$ cat src/rtl/delay_line_bank.sv
// Bank of CHANNELS recirculating bit-serial word stores sharing one bit-time counter,
// with serial write, word-aligned bank clear and a busy/valid serial-to-parallel capture port.
module delay_line_bank #(
  parameter int WORD_BITS = 28,
  parameter int CHANNELS  = 2,
  localparam int SW = (CHANNELS > 1) ? $clog2(CHANNELS) : 1,
  localparam int BW = $clog2(WORD_BITS)
) (
  input  logic                 CLK,
  input  logic                 RST,
  input  logic                 RUN,
  input  logic                 WEN,
  input  logic [SW-1:0]        WSEL,
  input  logic                 DIN,
  input  logic [SW-1:0]        RSEL,
  output logic                 DOUT,
  output logic [BW-1:0]        BITCNT,
  output logic                 WORDSTART,
  input  logic                 CLRA,
  output logic                 CLRBUSY,
  input  logic                 CAPREQ,
  input  logic [SW-1:0]        CAPSEL,
  output logic                 CAPBUSY,
  output logic                 CAPVALID,
  output logic [WORD_BITS-1:0] CAPWORD
);

  localparam logic [BW-1:0] LAST = BW'(WORD_BITS - 1);

  typedef enum logic [1:0] {CAP_IDLE, CAP_WAIT, CAP_SHIFT} cap_state_t;

  logic [WORD_BITS-1:0] store [CHANNELS];
  logic [CHANNELS-1:0]  heads;
  logic [CHANNELS-1:0]  tails;
  logic [BW-1:0]        bitcnt;
  logic                 at_start;
  logic                 clr_pend;
  logic                 clr_run;
  logic                 clr_start;
  logic                 clr_act;
  logic                 read_head;
  logic                 cap_head;
  cap_state_t           state_q;
  cap_state_t           state_d;
  logic                 cap_latch;
  logic                 cap_sample;
  logic                 cap_done;
  logic [SW-1:0]        capsel_q;
  logic [WORD_BITS-1:0] capword_q;
  logic                 capvalid_q;

  assign at_start  = (bitcnt == '0);
  // The clear takes effect in the very cycle it starts, ahead of clr_run being registered.
  assign clr_start = RUN && clr_pend && at_start;
  assign clr_act   = clr_start || (RUN && clr_run);

  always_comb begin
    read_head = 1'b0;
    cap_head  = 1'b0;
    heads     = '0;
    tails     = '0;
    for (int c = 0; c < CHANNELS; c++) begin
      heads[c] = store[c][0];
      if (WEN && (WSEL == SW'(c)))
        tails[c] = DIN;
      else if (clr_act)
        tails[c] = 1'b0;
      else
        tails[c] = store[c][0];
      if (RSEL == SW'(c))
        read_head = store[c][0];
      if (capsel_q == SW'(c))
        cap_head = store[c][0];
    end
  end

  always_ff @(posedge CLK) begin
    if (RST) begin
      for (int c = 0; c < CHANNELS; c++)
        store[c] <= '0;
    end else if (RUN) begin
      for (int c = 0; c < CHANNELS; c++)
        store[c] <= {tails[c], store[c][WORD_BITS-1:1]};
    end
  end

  always_ff @(posedge CLK) begin
    if (RST)
      bitcnt <= '0;
    else if (RUN)
      bitcnt <= (bitcnt == LAST) ? '0 : bitcnt + 1'b1;
  end

  always_ff @(posedge CLK) begin
    if (RST) begin
      clr_pend <= 1'b0;
      clr_run  <= 1'b0;
    end else begin
      if (clr_start) begin
        clr_pend <= 1'b0;
        clr_run  <= 1'b1;
      end else if (CLRA && !CLRBUSY) begin
        clr_pend <= 1'b1;
      end
      if (RUN && clr_run && (bitcnt == LAST))
        clr_run <= 1'b0;
    end
  end

  always_comb begin
    state_d    = state_q;
    cap_latch  = 1'b0;
    cap_sample = 1'b0;
    cap_done   = 1'b0;
    case (state_q)
      CAP_IDLE: begin
        if (CAPREQ) begin
          cap_latch = 1'b1;
          state_d   = CAP_WAIT;
        end
      end
      CAP_WAIT: begin
        if (RUN && at_start) begin
          cap_sample = 1'b1;
          state_d    = CAP_SHIFT;
        end
      end
      CAP_SHIFT: begin
        if (RUN) begin
          cap_sample = 1'b1;
          if (bitcnt == LAST) begin
            cap_done = 1'b1;
            state_d  = CAP_IDLE;
          end
        end
      end
      default: state_d = CAP_IDLE;
    endcase
  end

  always_ff @(posedge CLK) begin
    if (RST) begin
      state_q    <= CAP_IDLE;
      capsel_q   <= '0;
      capword_q  <= '0;
      capvalid_q <= 1'b0;
    end else begin
      state_q    <= state_d;
      capvalid_q <= cap_done;
      if (cap_latch)
        capsel_q <= CAPSEL;
      // Samples the head before this cycle's write/clear replaces it.
      if (cap_sample)
        capword_q[bitcnt] <= cap_head;
    end
  end

  assign DOUT      = read_head;
  assign BITCNT    = bitcnt;
  assign WORDSTART = at_start;
  assign CLRBUSY   = clr_pend | clr_run;
  assign CAPBUSY   = (state_q != CAP_IDLE);
  assign CAPVALID  = capvalid_q;
  assign CAPWORD   = capword_q;

endmodule

$ cat config.mk
export PLATFORM = asap7
export DESIGN_NAME = delay_line_bank
export DESIGN_NICKNAME = d
export VERILOG_FILES = /design/src/rtl/delay_line_bank.sv
export SDC_FILE = /design/constraint.sdc
export NUM_CORES = 1
export LEC_CHECK = 0
export BUFFER_PORTS_ARGS = -buffer_cell BUFx2_ASAP7_75t_R
export CORE_ASPECT_RATIO = 1.1
export CORE_MARGIN = 3
export CORE_UTILIZATION = 50
export CORNER = BC
export CTS_CLUSTER_SIZE = 8
export DETAILED_ROUTE_END_ITERATION = 10
export PLACE_DENSITY = 0.72
export SYNTH_ARGS = -nofsm -noshare
export SYNTH_HDL_FRONTEND = slang
export SYNTH_SLANG_ARGS = --single-unit
export TNS_END_PERCENT = 10
$ cat constraint.sdc
# times in ps, capacitances in fF
create_clock -name CLK -period 240 [get_ports CLK]
set_input_delay 48 -clock CLK [delete_from_list [all_inputs] [get_ports CLK]]
set_output_delay 48 -clock CLK [all_outputs]
set_load 3 [all_outputs]
# ---- After elaboration in Yosys (flattened, before gate mapping)
# Memories as Yosys holds them, arrays and structs flattened.
# Cells that the tools add are included.
dict set report op_classes {
  n_addsub 1
  n_lt_le_gt_ge 2
  eq_ne 7
  mux 27
  bitwise_logic 6
  n_reduce_logical 18
}
# operator count
set op_table {}
lappend op_table {{$mux 28} 2}
lappend op_table {{$bwmux 28} 1}
lappend op_table {{$mux 1} 16}
lappend op_table {{$logic_and 1x1->1} 9}
lappend op_table {{$mux 2} 4}
lappend op_table {{$ne 2x2->1 const B} 4}
lappend op_table {{$lt 5x6->1 const B} 1}
lappend op_table {{$pmux 2 s3} 1}
lappend op_table {{$add 5x1->5 const B} 1}
lappend op_table {{$demux 1 s5} 1}
lappend op_table {{$eq 5x5->1 const B} 1}
lappend op_table {{$ge 5x1->1 const B} 1}
lappend op_table {{$logic_not 5->1} 1}
lappend op_table {{$mux 5} 1}
lappend op_table {{$reduce_and 4->1} 1}
lappend op_table {{$reduce_or 2->1} 2}
lappend op_table {{$not 1->1} 3}
lappend op_table {{$or 1x1->1} 3}
lappend op_table {{$reduce_or 3->1} 1}
lappend op_table {{$eq 2x1->1 const B} 1}
lappend op_table {{$eq 2x2->1 const B} 1}
lappend op_table {{$logic_not 2->1} 1}
lappend op_table {{$pmux 1 s2} 1}
lappend op_table {{$reduce_bool 2->1} 1}
lappend op_table {{2 further kinds} 2}
dict set report word_totals {
  register_bits 39
  ramBits 56
  input_bits 10
  out_inout_bits 38
  wordCells 69
  mem_count 1
}
# memory depth width rd rd_clocked_by_memory_dff write_ports line_no
set mem_list {}
lappend mem_list {store 2 28 2 0 2 32} ;# logic [WORD_BITS-1:0] store [CHANNELS];

# ---- Depth between registers and ports, before layout
# Gate-level depths: netlist of run 1.
dict set report logic_depth {
  word_depth 6
  depth_mapped 7
  ltp_nobuf 5
}

# ---- Worst setup path before layout of run 1
# Ideal clock, no wire load.
dict set report synth_timing {
  path_type {register -> register}
  startpoint {register bitcnt[2] (netlist: BITCNT[2])}
  endpoint {register capword_q[12] (netlist: CAPWORD[12])}
  t_arrival_ps 165.6
  slack_ps 59.5
  stages_incl_launch_ff 7
  period_less_slack_ps 180.5
  cell_sequence {DFFHQNx1 > BUFx6f > AND5x2 > AND3x2 > OA21x2 > AND3x1 > OR2x2}
}
dict set report synth_between {
  word_cells_on_any_way 10
  classes_between {2 x order compare; 5 x mux; 3 x reduce/logical}
}
# item line_no
set synth_lines {}
lappend synth_lines {{start: declaration} 35} ;# logic [BW-1:0] bitcnt;
lappend synth_lines {{start signal: assignment} 91} ;# bitcnt <= (bitcnt == LAST) ? '0 : bitcnt + 1'b1;
lappend synth_lines {{$logic_not 5->1} 52} ;# assign at_start = (bitcnt == '0);
lappend synth_lines {{net WORDSTART} 18} ;# output logic WORDSTART,
lappend synth_lines {{$logic_and 1x1->1} 123} ;# if (RUN && at_start) begin
lappend synth_lines {{$mux 1} 123}
lappend synth_lines {{$pmux 1 s2} 115} ;# case (state_q)
lappend synth_lines {{end signal: indexed assignment} 154} ;# capword_q[bitcnt] <= cap_head;
lappend synth_lines {{end: declaration} 49} ;# logic [WORD_BITS-1:0] capword_q;
# The timed path passes the listed nets, and every way through them passes these cells.
# A chain may end at the register's enable or synchronous reset.

# ---- Final worst setup path of run 1
dict set report layout_timing {
  startpoint {register bitcnt[4] (netlist: BITCNT[4])}
  endpoint {output WORDSTART}
}
dict set report layout_between {
  elab_chain_cells 1
}
# item line_no
set layout_rtl {}
lappend layout_rtl {{$logic_not 5->1} 52}
lappend layout_rtl {{end: declaration} 18}
# No other way between the ends.

==> results of run 1 <==
kinds of logic (layout without fill, tap and decap cells):
logic type	Yosys count	after routing	synth area share (%)
flip-flops	95	95	44.4
AND/OR/NAND/NOR	151	151	22.3
AO/OA/AOI/OAI	114	114	22.1
buffers and inverters	131	168	11.2
how the worst max path moves through the flow:
| stage | startpoint | to | slack (ps) | cells after the start |
|---|---|---|---|---|
| after floorplan | BITCNT[2] | CAPWORD[12] | 59 | 6 |
| after global placement | BITCNT[4] | CAPWORD[12] | 47 | 5 |
| after detailed placement | BITCNT[4] | CAPWORD[12] | 43 | 5 |
| after CTS | BITCNT[4] | WORDSTART | 17 | 2 |
| after global routing | BITCNT[4] | WORDSTART | 12 | 2 |
| final | BITCNT[4] | WORDSTART | 19 | 2 |
flip-flops by register name (all words and copies together) (netlist names):
signal and cells:
CAPVALID 1, CAPWORD 28, capsel_q 1, BITCNT 5, state_q 2, clr_pend 1, store 56, clr_run 1
synthesized netlist by cell type, types with 5 or more instances:
master,count
AOI211x1,16
OA211x2,60
AOI21x1,11
AND2x2,10
OA21x2,5
OR4x1,5
NAND2x1,73
AND4x1,7
INVx1,95
DFFHQNx1,95
OR3x1,10
AND3x1,26
AO21x1,16
NOR2x1,7
BUFx2,25
power breakdown:
part           switching, mW  leakage, nW  internal, mW  total, mW
combinational         0.0726         23.8        0.0597      0.132
sequential            0.0234         15.5         0.623      0.646
clock                  0.195         1.73         0.214      0.409
total                  0.291         41.0         0.896       1.19
per-layer routing:
layer / vias to the layer above / routed length, um
M7: - / 0
M6: 0 / 0
M5: 2 / 48
M4: 48 / 109
M3: 216 / 531
M2: 2198 / 454
M1: 1687 / -
through the flow:
stage | area, um^2 | power (mW) | util (%) | instances | setup WS [ps]
global placement | 66.4 | 0.800 | 55.3 | 597 | 47.0
global route | 68.5 | 1.22 | 57.0 | 612 | 12.0
CTS | 68.5 | 1.19 | 57.0 | 612 | 17.0
detailed placement | 66.4 | 0.801 | 55.3 | 597 | 43.4
finish | 68.5 | 1.19 | 57.0 | 612 | 18.5
floorplan | 62.4 | 0.786 | - | 491 | 59.5
cell type report:
| type | instances | area (um^2) | area share (%) |
|---|---|---|---|
| Clock inverter | 1 | 0.0729 | 0.106 |
| Tap cell | 84 | 2.45 | 3.58 |
| Sequential cell | 95 | 27.7 | 40.5 |
| Timing Repair Buffer | 55 | 4.24 | 6.20 |
| Clock buffer | 14 | 1.97 | 2.87 |
| Inverter | 98 | 4.34 | 6.35 |
| Multi-Input combinational cell | 265 | 27.7 | 40.4 |
critical path: cells and delay by family (launching register included):
kind | cells | cell delay (ps)
flops | 1 | 66
simple gates | 1 | 39
buf+inv | 1 | 18
==> results.md, run 1 <==
- Outcome: finished clean
- Worst Hold Path EP: CAPWORD[17]
- Hold Path Class: in2reg
- Final-report setup violation count: 0
- Type of the worst setup path: reg2out
- Grt M3 use: 8.66%
- Reg-to-reg critical path endpoint: CAPWORD[18]
- Vias: 4,151
- Htree depth: 3
- Worst reg-to-reg setup slack: 45 ps
- Die H: 17.7 um
- Crit path capture type: output port
- RSZ-0062 raised after global routing: false
- Die width: 16.7 um
- Worst slew pin tran: 91.8 ps
- Period utilization: 92.3%
- Post-CTS sizing: 0
- Arr. time, crit path: 173 ps
- Main area contributors after synthesis: DFFHQNx1 44%, OA211x2 11%, NAND2x1 10%, INVx1 6.7%, AOI211x1 4.5%
- Worst r2r src: BITCNT[4]
- Row cnt: 42
- CTS tree: built
- DR pass1 iterations: 4
- Vias per cell: 6.78
- Routed len/inst: 1.87 um
- Layout cell share with drive strength beyond 1: 29.7%
- P&R area growth vs syn: 9.74%
- Max-slew violations: 0
- Area share of the largest cell type after synthesis: 44.4%
- Diode count: 0
- Global Route M2 Usage: 10.1%
- Routability cong.: 0.542
- Post-CTS setup buffer count: 0
- Area leader, netlist: DFFHQNx1
- First-pass GRT wire length: 1830 um
- Hold_buf cts: 0
- Grt ovf: 0
- Max Buffers Root-to-Sink: 2
- Max-cap viol count: 0
- Startpoint Class: register
- Post-synthesis async set-or-reset flop share: 0%
- Leak pwr: 41.0 nW
- Min-delay src: RST
- Layout Skew: 2.82 ps
- Post-Syn Area: 62.4 um^2
- Root Buffer: BUFx4
- Core area: 120 um^2
- Mapped Cells: 491
- Routed Antenna Nets: 0
- Die area: 295 um^2
- Reg2Reg Depth: 5
- Largest net degree at the start of global routing: 75
- Crit Path Max Fanout: 11
- CTS sink count: 95
- Number of fillers in the final layout: 629
- Drt drc: 0
- M4 usage: 2.14%
- CP Cell Sequence: AND5x2 -> BUFx2
- Top FF cell, synth: DFFHQNx1
- Sequential area share after synthesis: 44.4%
- Final net count: 534
- Routed WL: 1140 um
- Setup TNS: 0 ps
- Unique masters post-synth: 35
- Fin. Hold Viols: 0
- Most frequent cells in the layout: 95 x DFFHQNx1, 95 x INVx1, 73 x NAND2x1, 60 x OA211x2, 49 x BUFx2
- Crit-path slowest cell: DFFHQNx1
- Vias in the first global route: 3,800
- Max VDD drop: 8600 uV
- Total GRT Usage: 4.69%
- Fmax: 4510 MHz
- Seq cells post-synth: 95
- Worst rel slew slack: 71.3%
- Total CTS buffers: 9
- Top Ports: 48
- YS warnings: 1
- Starting Density: 52.0%
- WHS: 16.3 ps
- Syn Area/Cell: 0.127 um^2
- First-iteration detailed-routing DRC count: 169
- Top Usage Layer GRT: M2
- Max stage delay on crit path: 66 ps
- DP HPWL: 819 um
- Hold Path Cell Cnt: 2
- Syn_nets: 501
- PortBufs: 47
- Final worst path period need: 221 ps
- Clk Latency, worst-skew pair: 48 ps
- PwrDens: 17,300 nW/um^2
- WP data required: 192 ps
- Reg clk slew, reported paths: 20 ps
No activity file was read; power rests on OpenSTA's default activity.
==> run 2: changes to the inputs <==
--- a/config.mk
+++ b/config.mk
@@ -8,11 +8,11 @@
 export BUFFER_PORTS_ARGS = -buffer_cell BUFx2_ASAP7_75t_R
 export CORE_ASPECT_RATIO = 1.1
 export CORE_MARGIN = 3
-export CORE_UTILIZATION = 50
+export CORE_UTILIZATION = 45
 export CORNER = BC
 export CTS_CLUSTER_SIZE = 8
 export DETAILED_ROUTE_END_ITERATION = 10
-export PLACE_DENSITY = 0.72
+export PLACE_DENSITY = 0.66
 export SYNTH_ARGS = -nofsm -noshare
 export SYNTH_HDL_FRONTEND = slang
 export SYNTH_SLANG_ARGS = --single-unit
==> run 2 against run 1 <==
Via count down 2.0%. Wire length is 0.79% higher. Setup slack worse by 1.2 ps. Clock-buffer cell count increased by 2. Clock skew increased by 0.33 ps. Register-to-register slack worse by 2 ps. Die area rose by 7.2%. Worst hold slack better by 0.19 ps. Final cell count increased by 0.65%. Critical path type unchanged. Critical endpoint unchanged.
==> results.md, run 2 (synthesis results as in run 1) <==
- Period utilization: 92.8% (+0.51 points)
- Starting Density: 47.0% (-5.0 points)
- Routed Antenna Nets: 0 (unchanged)
- Worst reg-to-reg setup slack: 42 ps (-2 ps)
- DP HPWL: 826 um (+0.92%)
- Htree depth: 3 (unchanged)
- First-iteration detailed-routing DRC count: 158 (-6.5%)
- Clock share of power: 35.5% (+1.1 points)
- Reg2Reg Depth: 5 (unchanged)
- Reg-to-reg critical path endpoint: CAPWORD[18]
- Fin. Hold Viols: 0 (unchanged)
- Total CTS buffers: 9 (unchanged)
- CTS tree: built
- Worst r2r src: BITCNT[4]
- Final-report setup violation count: 0 (unchanged)
- Vias in the first global route: 3,709 (-2.4%)
- PwrDens: 17,600 nW/um^2 (+1.3%)
- Internal power: 915 uW (+2.0%)
- Number of fillers in the final layout: 701 (+11%)
- Sw frac: 24.3% (-0.23 points)
- Routed WL: 1150 um (+0.79%)
- Die area: 316 um^2 (+7.2%)
- PortBufs: 47 (unchanged)
- Reg clk slew, reported paths: 20 ps (about the same)
- Clk Latency, worst-skew pair: 49 ps (about the same)
- Crit-path slowest cell: DFFHQNx1
- Drt drc: 0 (unchanged)
- WHS: 16.5 ps (+0.187 ps)
- Routability cong.: 0.531 (-1.9%)
- Startpoint Class: register
- Leak pwr: 41.2 nW (+0.52%)
- Hold_buf cts: 0 (unchanged)
- Max reg flops: 56 (unchanged)
- Largest net degree at the start of global routing: 72 (-4.0%)
- Setup TNS: 0 ps (unchanged)
- Layout Skew: 3.15 ps (+0.329 ps)
- Max Buffers Root-to-Sink: 2 (unchanged)
- RSZ-0062 raised after global routing: false
- Worst Hold Path EP: CAPWORD[20]
- Hold Path Class: in2reg
- Grt ovf: 0 (unchanged)
- Vias per cell: 6.60 (-2.7%)
- Most frequent cells in the layout: 95 x DFFHQNx1, 95 x INVx1, 73 x NAND2x1, 60 x OA211x2, 49 x BUFx2
- Logic pwr share: 11.0% (about the same)
- P&R area growth vs syn: 10.2%
- Max VDD drop: 9330 uV (+8.5%)
- Worst rel slew slack: 69.6% (-1.7 points)
- Sw power: 293 uW (+0.75%)
- Max-slew violations: 0 (unchanged)
- Top reg by flops: store
- Row cnt: 44 (+4.8%)
- Diode count: 0 (unchanged)
- Top Ports: 48 (unchanged)
- CTS sink count: 95 (unchanged)
- Crit Path Max Fanout: 11 (unchanged)
- Total GRT Usage: 4.47% (-0.22 points)
- Layout cell share with drive strength beyond 1: 29.7% (unchanged)
- Type of the worst setup path: reg2out
- Vias: 4,067 (-2.0%)
- Post-CTS setup buffer count: 0 (unchanged)
- Root Buffer: BUFx4
- Die width: 17.2 um (+3.5%)
- Outcome: finished clean
- DR pass1 iterations: 4 (unchanged)
- Max-cap viol count: 0 (unchanged)
- Min-delay src: RST
- First-pass GRT wire length: 1870 um (+2.0%)
- WP data required: 192 ps (about the same)
- Hold Path Cell Cnt: 2 (unchanged)
- Crit path capture type: output port
- Max stage delay on crit path: 66 ps (about the same)
- Post-CTS sizing: 0 (unchanged)
- Die H: 18.3 um (+3.6%)
- Final worst path period need: 223 ps (+1.23 ps)
- Routed len/inst: 1.87 um (+0.13%)
- Final net count: 533 (-0.19%)
- Fmax: 4490 MHz (-0.55%)
- Arr. time, crit path: 175 ps (about the same)
- Core area: 133 um^2 (+11%)
- Worst slew pin tran: 97.3 ps (+5.49 ps)
- CP Cell Sequence: AND5x2 -> BUFx2
- Part of the power in registers: 53.5% (-0.9 points)
run 2: cell types whose count changed in the layout (fill, tap and decap cells not counted), sizes merged:
cell,before,now
BUF,69,70
INV,99,98
run 2: worst max path at each step:
stage                   start     endpoint  slack, ps  depth (start not counted)
floorplan           BITCNT[2]  CAPWORD[12]         59                          6
global placement    BITCNT[4]  CAPWORD[12]         47                          5
finish              BITCNT[4]    WORDSTART         17                          2
global route        BITCNT[4]    WORDSTART         12                          2
detailed placement  BITCNT[4]  CAPWORD[12]         44                          5
CTS                 BITCNT[4]    WORDSTART         17                          2
run 2: stage by stage:
step	instances	area, um^2	power (mW)	worst slack, ps	utilization (%)
after floorplan	491	62.4	0.786	59.5	-
after global placement	600	66.6	0.801	46.6	50.1
after detailed placement	600	66.6	0.802	43.9	50.1
after CTS	616	68.8	1.21	16.5	51.8
after global routing	616	68.8	1.24	11.7	51.8
final	616	68.8	1.21	17.3	51.8
run 2: critical path: cells and delay by family, from the launching register on:
kind,cells,cell delay [ps]
buffers and inverters,1,18
and+or+nand+nor,1,40
DFF,1,66
run 2: layout make-up:
type | instances | area [um^2] | area share [%]
clock buffer | 16 | 2.20 | 3.20
inverter | 98 | 4.34 | 6.32
multi-input combinational | 265 | 27.7 | 40.3
sequential | 95 | 27.7 | 40.3
tap | 88 | 2.57 | 3.73
timing repair buffer | 54 | 4.27 | 6.21
run 2: routing by layer:
metal  share of wire (%)  wire length [um]  vias up  GRT usage (%)
M1                     -                 -     1686              -
M2                    41               472     2151           10.1
M3                    44               506      176           7.62
M4                   9.6               111       54           2.21
M5                   5.5                63        0           2.08
M6                     0                 0        0              0
M7                     0                 0        -              0
run 2: power groups by stage:
stage | Combinational (mW) | Sequential (mW) | Clock, mW
floorplan | 0.123 | 0.663 | 0
global placement | 0.132 | 0.669 | 0
detailed placement | 0.133 | 0.669 | 0
CTS | 0.134 | 0.647 | 0.432
global route | 0.141 | 0.648 | 0.451
finish | 0.133 | 0.646 | 0.428
==> run 3: changes to the inputs <==
--- a/config.mk
+++ b/config.mk
@@ -5,6 +5,7 @@
 export SDC_FILE = /design/constraint.sdc
 export NUM_CORES = 1
 export LEC_CHECK = 0
+export ABC_AREA = 1
 export BUFFER_PORTS_ARGS = -buffer_cell BUFx2_ASAP7_75t_R
 export CORE_ASPECT_RATIO = 1.1
 export CORE_MARGIN = 3
==> run 3 against run 2 <==
Via count shrank 7.1%. Wire length down 3.1%. Clock power up 5.4%. Fmax down 3.6%. Synthesized cell count is 3.9% lower. Synthesized area grew 0.33%.
==> results.md, run 3 <==
- Routed len/inst: 1.83 um (-2.0%)
- Root Buffer: BUFx4
- Top reg by flops: store
- Layout Skew: 3.62 ps (+0.477 ps)
- Routed WL: 1120 um (-3.1%)
- Number of fillers in the final layout: 699 (-0.29%)
- Fin. Hold Viols: 0 (unchanged)
- DR pass1 iterations: 3 (-1)
- Syn Area/Cell: 0.133 um^2 (+4.4%)
- Row cnt: 44 (unchanged)
- First-pass GRT wire length: 1800 um (-3.8%)
- Routability cong.: 0.537 (+1.0%)
- Final net count: 526 (-1.3%)
- CTS tree: built
- Post-layout util: 52.9% (+1.2 points)
- Routed wl M3: 530 um (+4.7%)
- Type of the worst setup path: reg2out
- First-iteration detailed-routing DRC count: 84 (-47%)
- Crit Path Max Fanout: 7 (-4)
- Crit-path slowest cell: DFFHQNx1
- RSZ-0062 raised after global routing: false
- PnR Total Power: 1.14 mW (-5.3%)
- Mapped Cells: 472 (-3.9%)
- Layout cell share with drive strength beyond 1: 22.1% (-7.7 points)
- Main area contributors after synthesis: DFFHQNx1 44%, AO22x1 11%, INVx1 8.0%, AOI21x1 6.0%, OAI21x1 6.0%
- Max reg flops: 56 (unchanged)
- Post-Syn Area: 62.6 um^2 (+0.33%)
- Area share of the largest cell type after synthesis: 44.3% (-0.14 points)
- Hold Path Class: in2reg
- Core area: 133 um^2 (unchanged)
- Arr. time, crit path: 183 ps (+8 ps)
- Fmax: 4330 MHz (-3.6%)
- Max-cap viol count: 0 (unchanged)
- Syn_nets: 482 (-3.8%)
- Post-synthesis async set-or-reset flop share: 0% (unchanged)
- CP Cell Sequence: AND2x4 -> INVx5 -> NOR2x2 -> BUFx2
- Worst rel slew slack: 68.6% (-1.0 points)
- Vias in the first global route: 3,657 (-1.4%)
- WP data required: 192 ps (about the same)
- PwrDens: 16,300 nW/um^2 (-7.4%)
- Sequential area share after synthesis: 44.3% (-0.14 points)
- Drt drc: 0 (unchanged)
- Vias per cell: 6.20 (-6.0%)
- Die width: 17.2 um (+0.10%)
- Final worst path period need: 231 ps (+8.26 ps)
- DP HPWL: 849 um (+2.7%)
- Outcome: finished clean
- M2 WL: 478 um (+1.3%)
- Top Ports: 48 (unchanged)
- Top FF cell, synth: DFFHQNx1
- Htree depth: 3 (unchanged)
- Total GRT Usage: 4.36% (-0.11 points)
- Grt ovf: 0 (unchanged)
- Leak pwr: 42.0 nW (+1.9%)
- CTS sink count: 95 (unchanged)
- Post-CTS setup buffer count: 0 (unchanged)
- Final-report setup violation count: 0 (unchanged)
- Vias: 3,778 (-7.1%)
- Worst Path Buf+Inv: 2 (+1)
- Area leader, netlist: DFFHQNx1
- P&R area growth vs syn: 12.3%
- Routed Antenna Nets: 0 (unchanged)
- M4 WL: 65 um (-41%)
- Most frequent cells in the layout: 114 x INVx1, 94 x DFFHQNx1, 54 x AO22x1, 48 x BUFx2
- Max stage delay on crit path: 58 ps (-9 ps)
- Max VDD drop: 6880 uV (-26%)
- Die H: 18.4 um (+0.10%)
- Worst slew pin tran: 101 ps (+3.25 ps)
- Commonest non-fill, non-tap cell in the layout: INVx1
- Reg clk slew, reported paths: 23 ps (+2 ps)
- Max-slew violations: 0 (unchanged)
- Area post-placement: 67.5 um^2 (+1.4%)
- PortBufs: 47 (unchanged)
- Count leader, synth: INVx1
- Diode count: 0 (unchanged)
- Startpoint Class: register
- Seq cells post-synth: 95 (unchanged)
- Crit path capture type: output port
- CP delay by family, top: flip-flops
- Starting Density: 47.1% (+0.15 points)
- YS warnings: 1 (unchanged)
- Top post-synthesis cells by count: 114 x INVx1, 95 x DFFHQNx1, 54 x AO22x1
- Die area: 317 um^2 (+0.21%)
- Period utilization: 96.2% (+3.4 points)
- Unique masters post-synth: 29 (-17%)
- Largest net degree at the start of global routing: 56 (-22%)
- Final instance area: 70.3 um^2 (+2.2%)
- Clk Latency, worst-skew pair: 50 ps (about the same)
- Total CTS buffers: 9 (unchanged)
- Setup TNS: 0 ps (unchanged)
- Max Buffers Root-to-Sink: 2 (unchanged)
[run 3: changes by cell type in the layout (fill, tap and decap cells not counted), sizes merged, moves of 10 or more]
cell / change
OA211: -59
AO22: +54
AO21: -11
NAND2: -58
AND3: -13
OAI21: +31
NOR2: +15
NAND3: +22
AOI211: -16
INV: +26
OR3: -10
AOI21: +21
[run 3: report_power, final]
part / internal, mW / switching (mW)
clock: 0.223 / 0.229
combinational: 0.0270 / 0.0620
sequential: 0.598 / 0.00594
total: 0.847 / 0.296
[run 3: layout make-up]
| type | count | area, um^2 | area share (%) |
|---|---|---|---|
| Tap cell | 88 | 2.57 | 3.65 |
| Clock inverter | 4 | 0.889 | 1.27 |
| Multi-Input combinational cell | 233 | 27.5 | 39.1 |
| Inverter | 122 | 5.54 | 7.88 |
| Timing Repair Buffer | 55 | 4.24 | 6.03 |
| Clock buffer | 12 | 1.87 | 2.65 |
| Sequential cell | 95 | 27.7 | 39.4 |
[run 3: worst paths after layout]
kind	startpoint	endpoint	slack, ps	depth (start not counted)
worst min-delay path	CAPSEL	capsel_q	12	2
worst max-delay path	BITCNT[0]	WORDSTART	9	4
worst max register to register	BITCNT[3]	CAPWORD[20]	42	6
worst min register to register	store[0][52]	store[0][51]	40	2
[run 3: worst reg2reg max path, delay by kind of cell (launching register included)]
family          cells  stage delay, ps
flops               1              46
simple gates        2              49
compound gates      3              68
buf+inv             1              24
[run 3: what timing repair did]
| item | 4_1_cts | 5_1_grt |
|---|---|---|
| setup endpoints to repair | 1 | 0 |
| endpoints found under the hold margin | 0 | 0 |
| gates resized for setup | 2 | 0 |
| hold buffers | 0 | 0 |
[run 3: kinds of logic (layout without fill, tap and decap cells)]
kind of cell / count (synthesis) / count (layout) / share of synthesized area [%]
simple gates: 92 / 92 / 16.7
buf+inv: 144 / 193 / 11.9
xor+xnor: 1 / 1 / 0.256
flops: 95 / 95 / 44.3
compound gates: 140 / 140 / 26.9
[run 3: metal layers]
metal  part of all wire, %  vias to the layer above  track usage [%]
M1                       -                     1605                -
M2                      43                     2020             9.50
M3                      47                      118             8.42
M4                     5.8                       35             1.56
M5                     3.8                        0             1.70
M6                       0                        0                0
M7                       0                        -                0
[run 3: metrics by stage]
| stage | setup WS [ps] | instances | hold WS [ps] |
|---|---|---|---|
| 3_5_place_dp | 36.7 | 593 | 42.7 |
| 2_1_floorplan | 60.6 | 472 | 41.8 |
| 6_report | 9.03 | 609 | 11.7 |
| 3_3_place_gp | 40.4 | 593 | 42.8 |
| 4_1_cts | 7.04 | 609 | 9.59 |
| 5_1_grt | 1.99 | 609 | 8.30 |
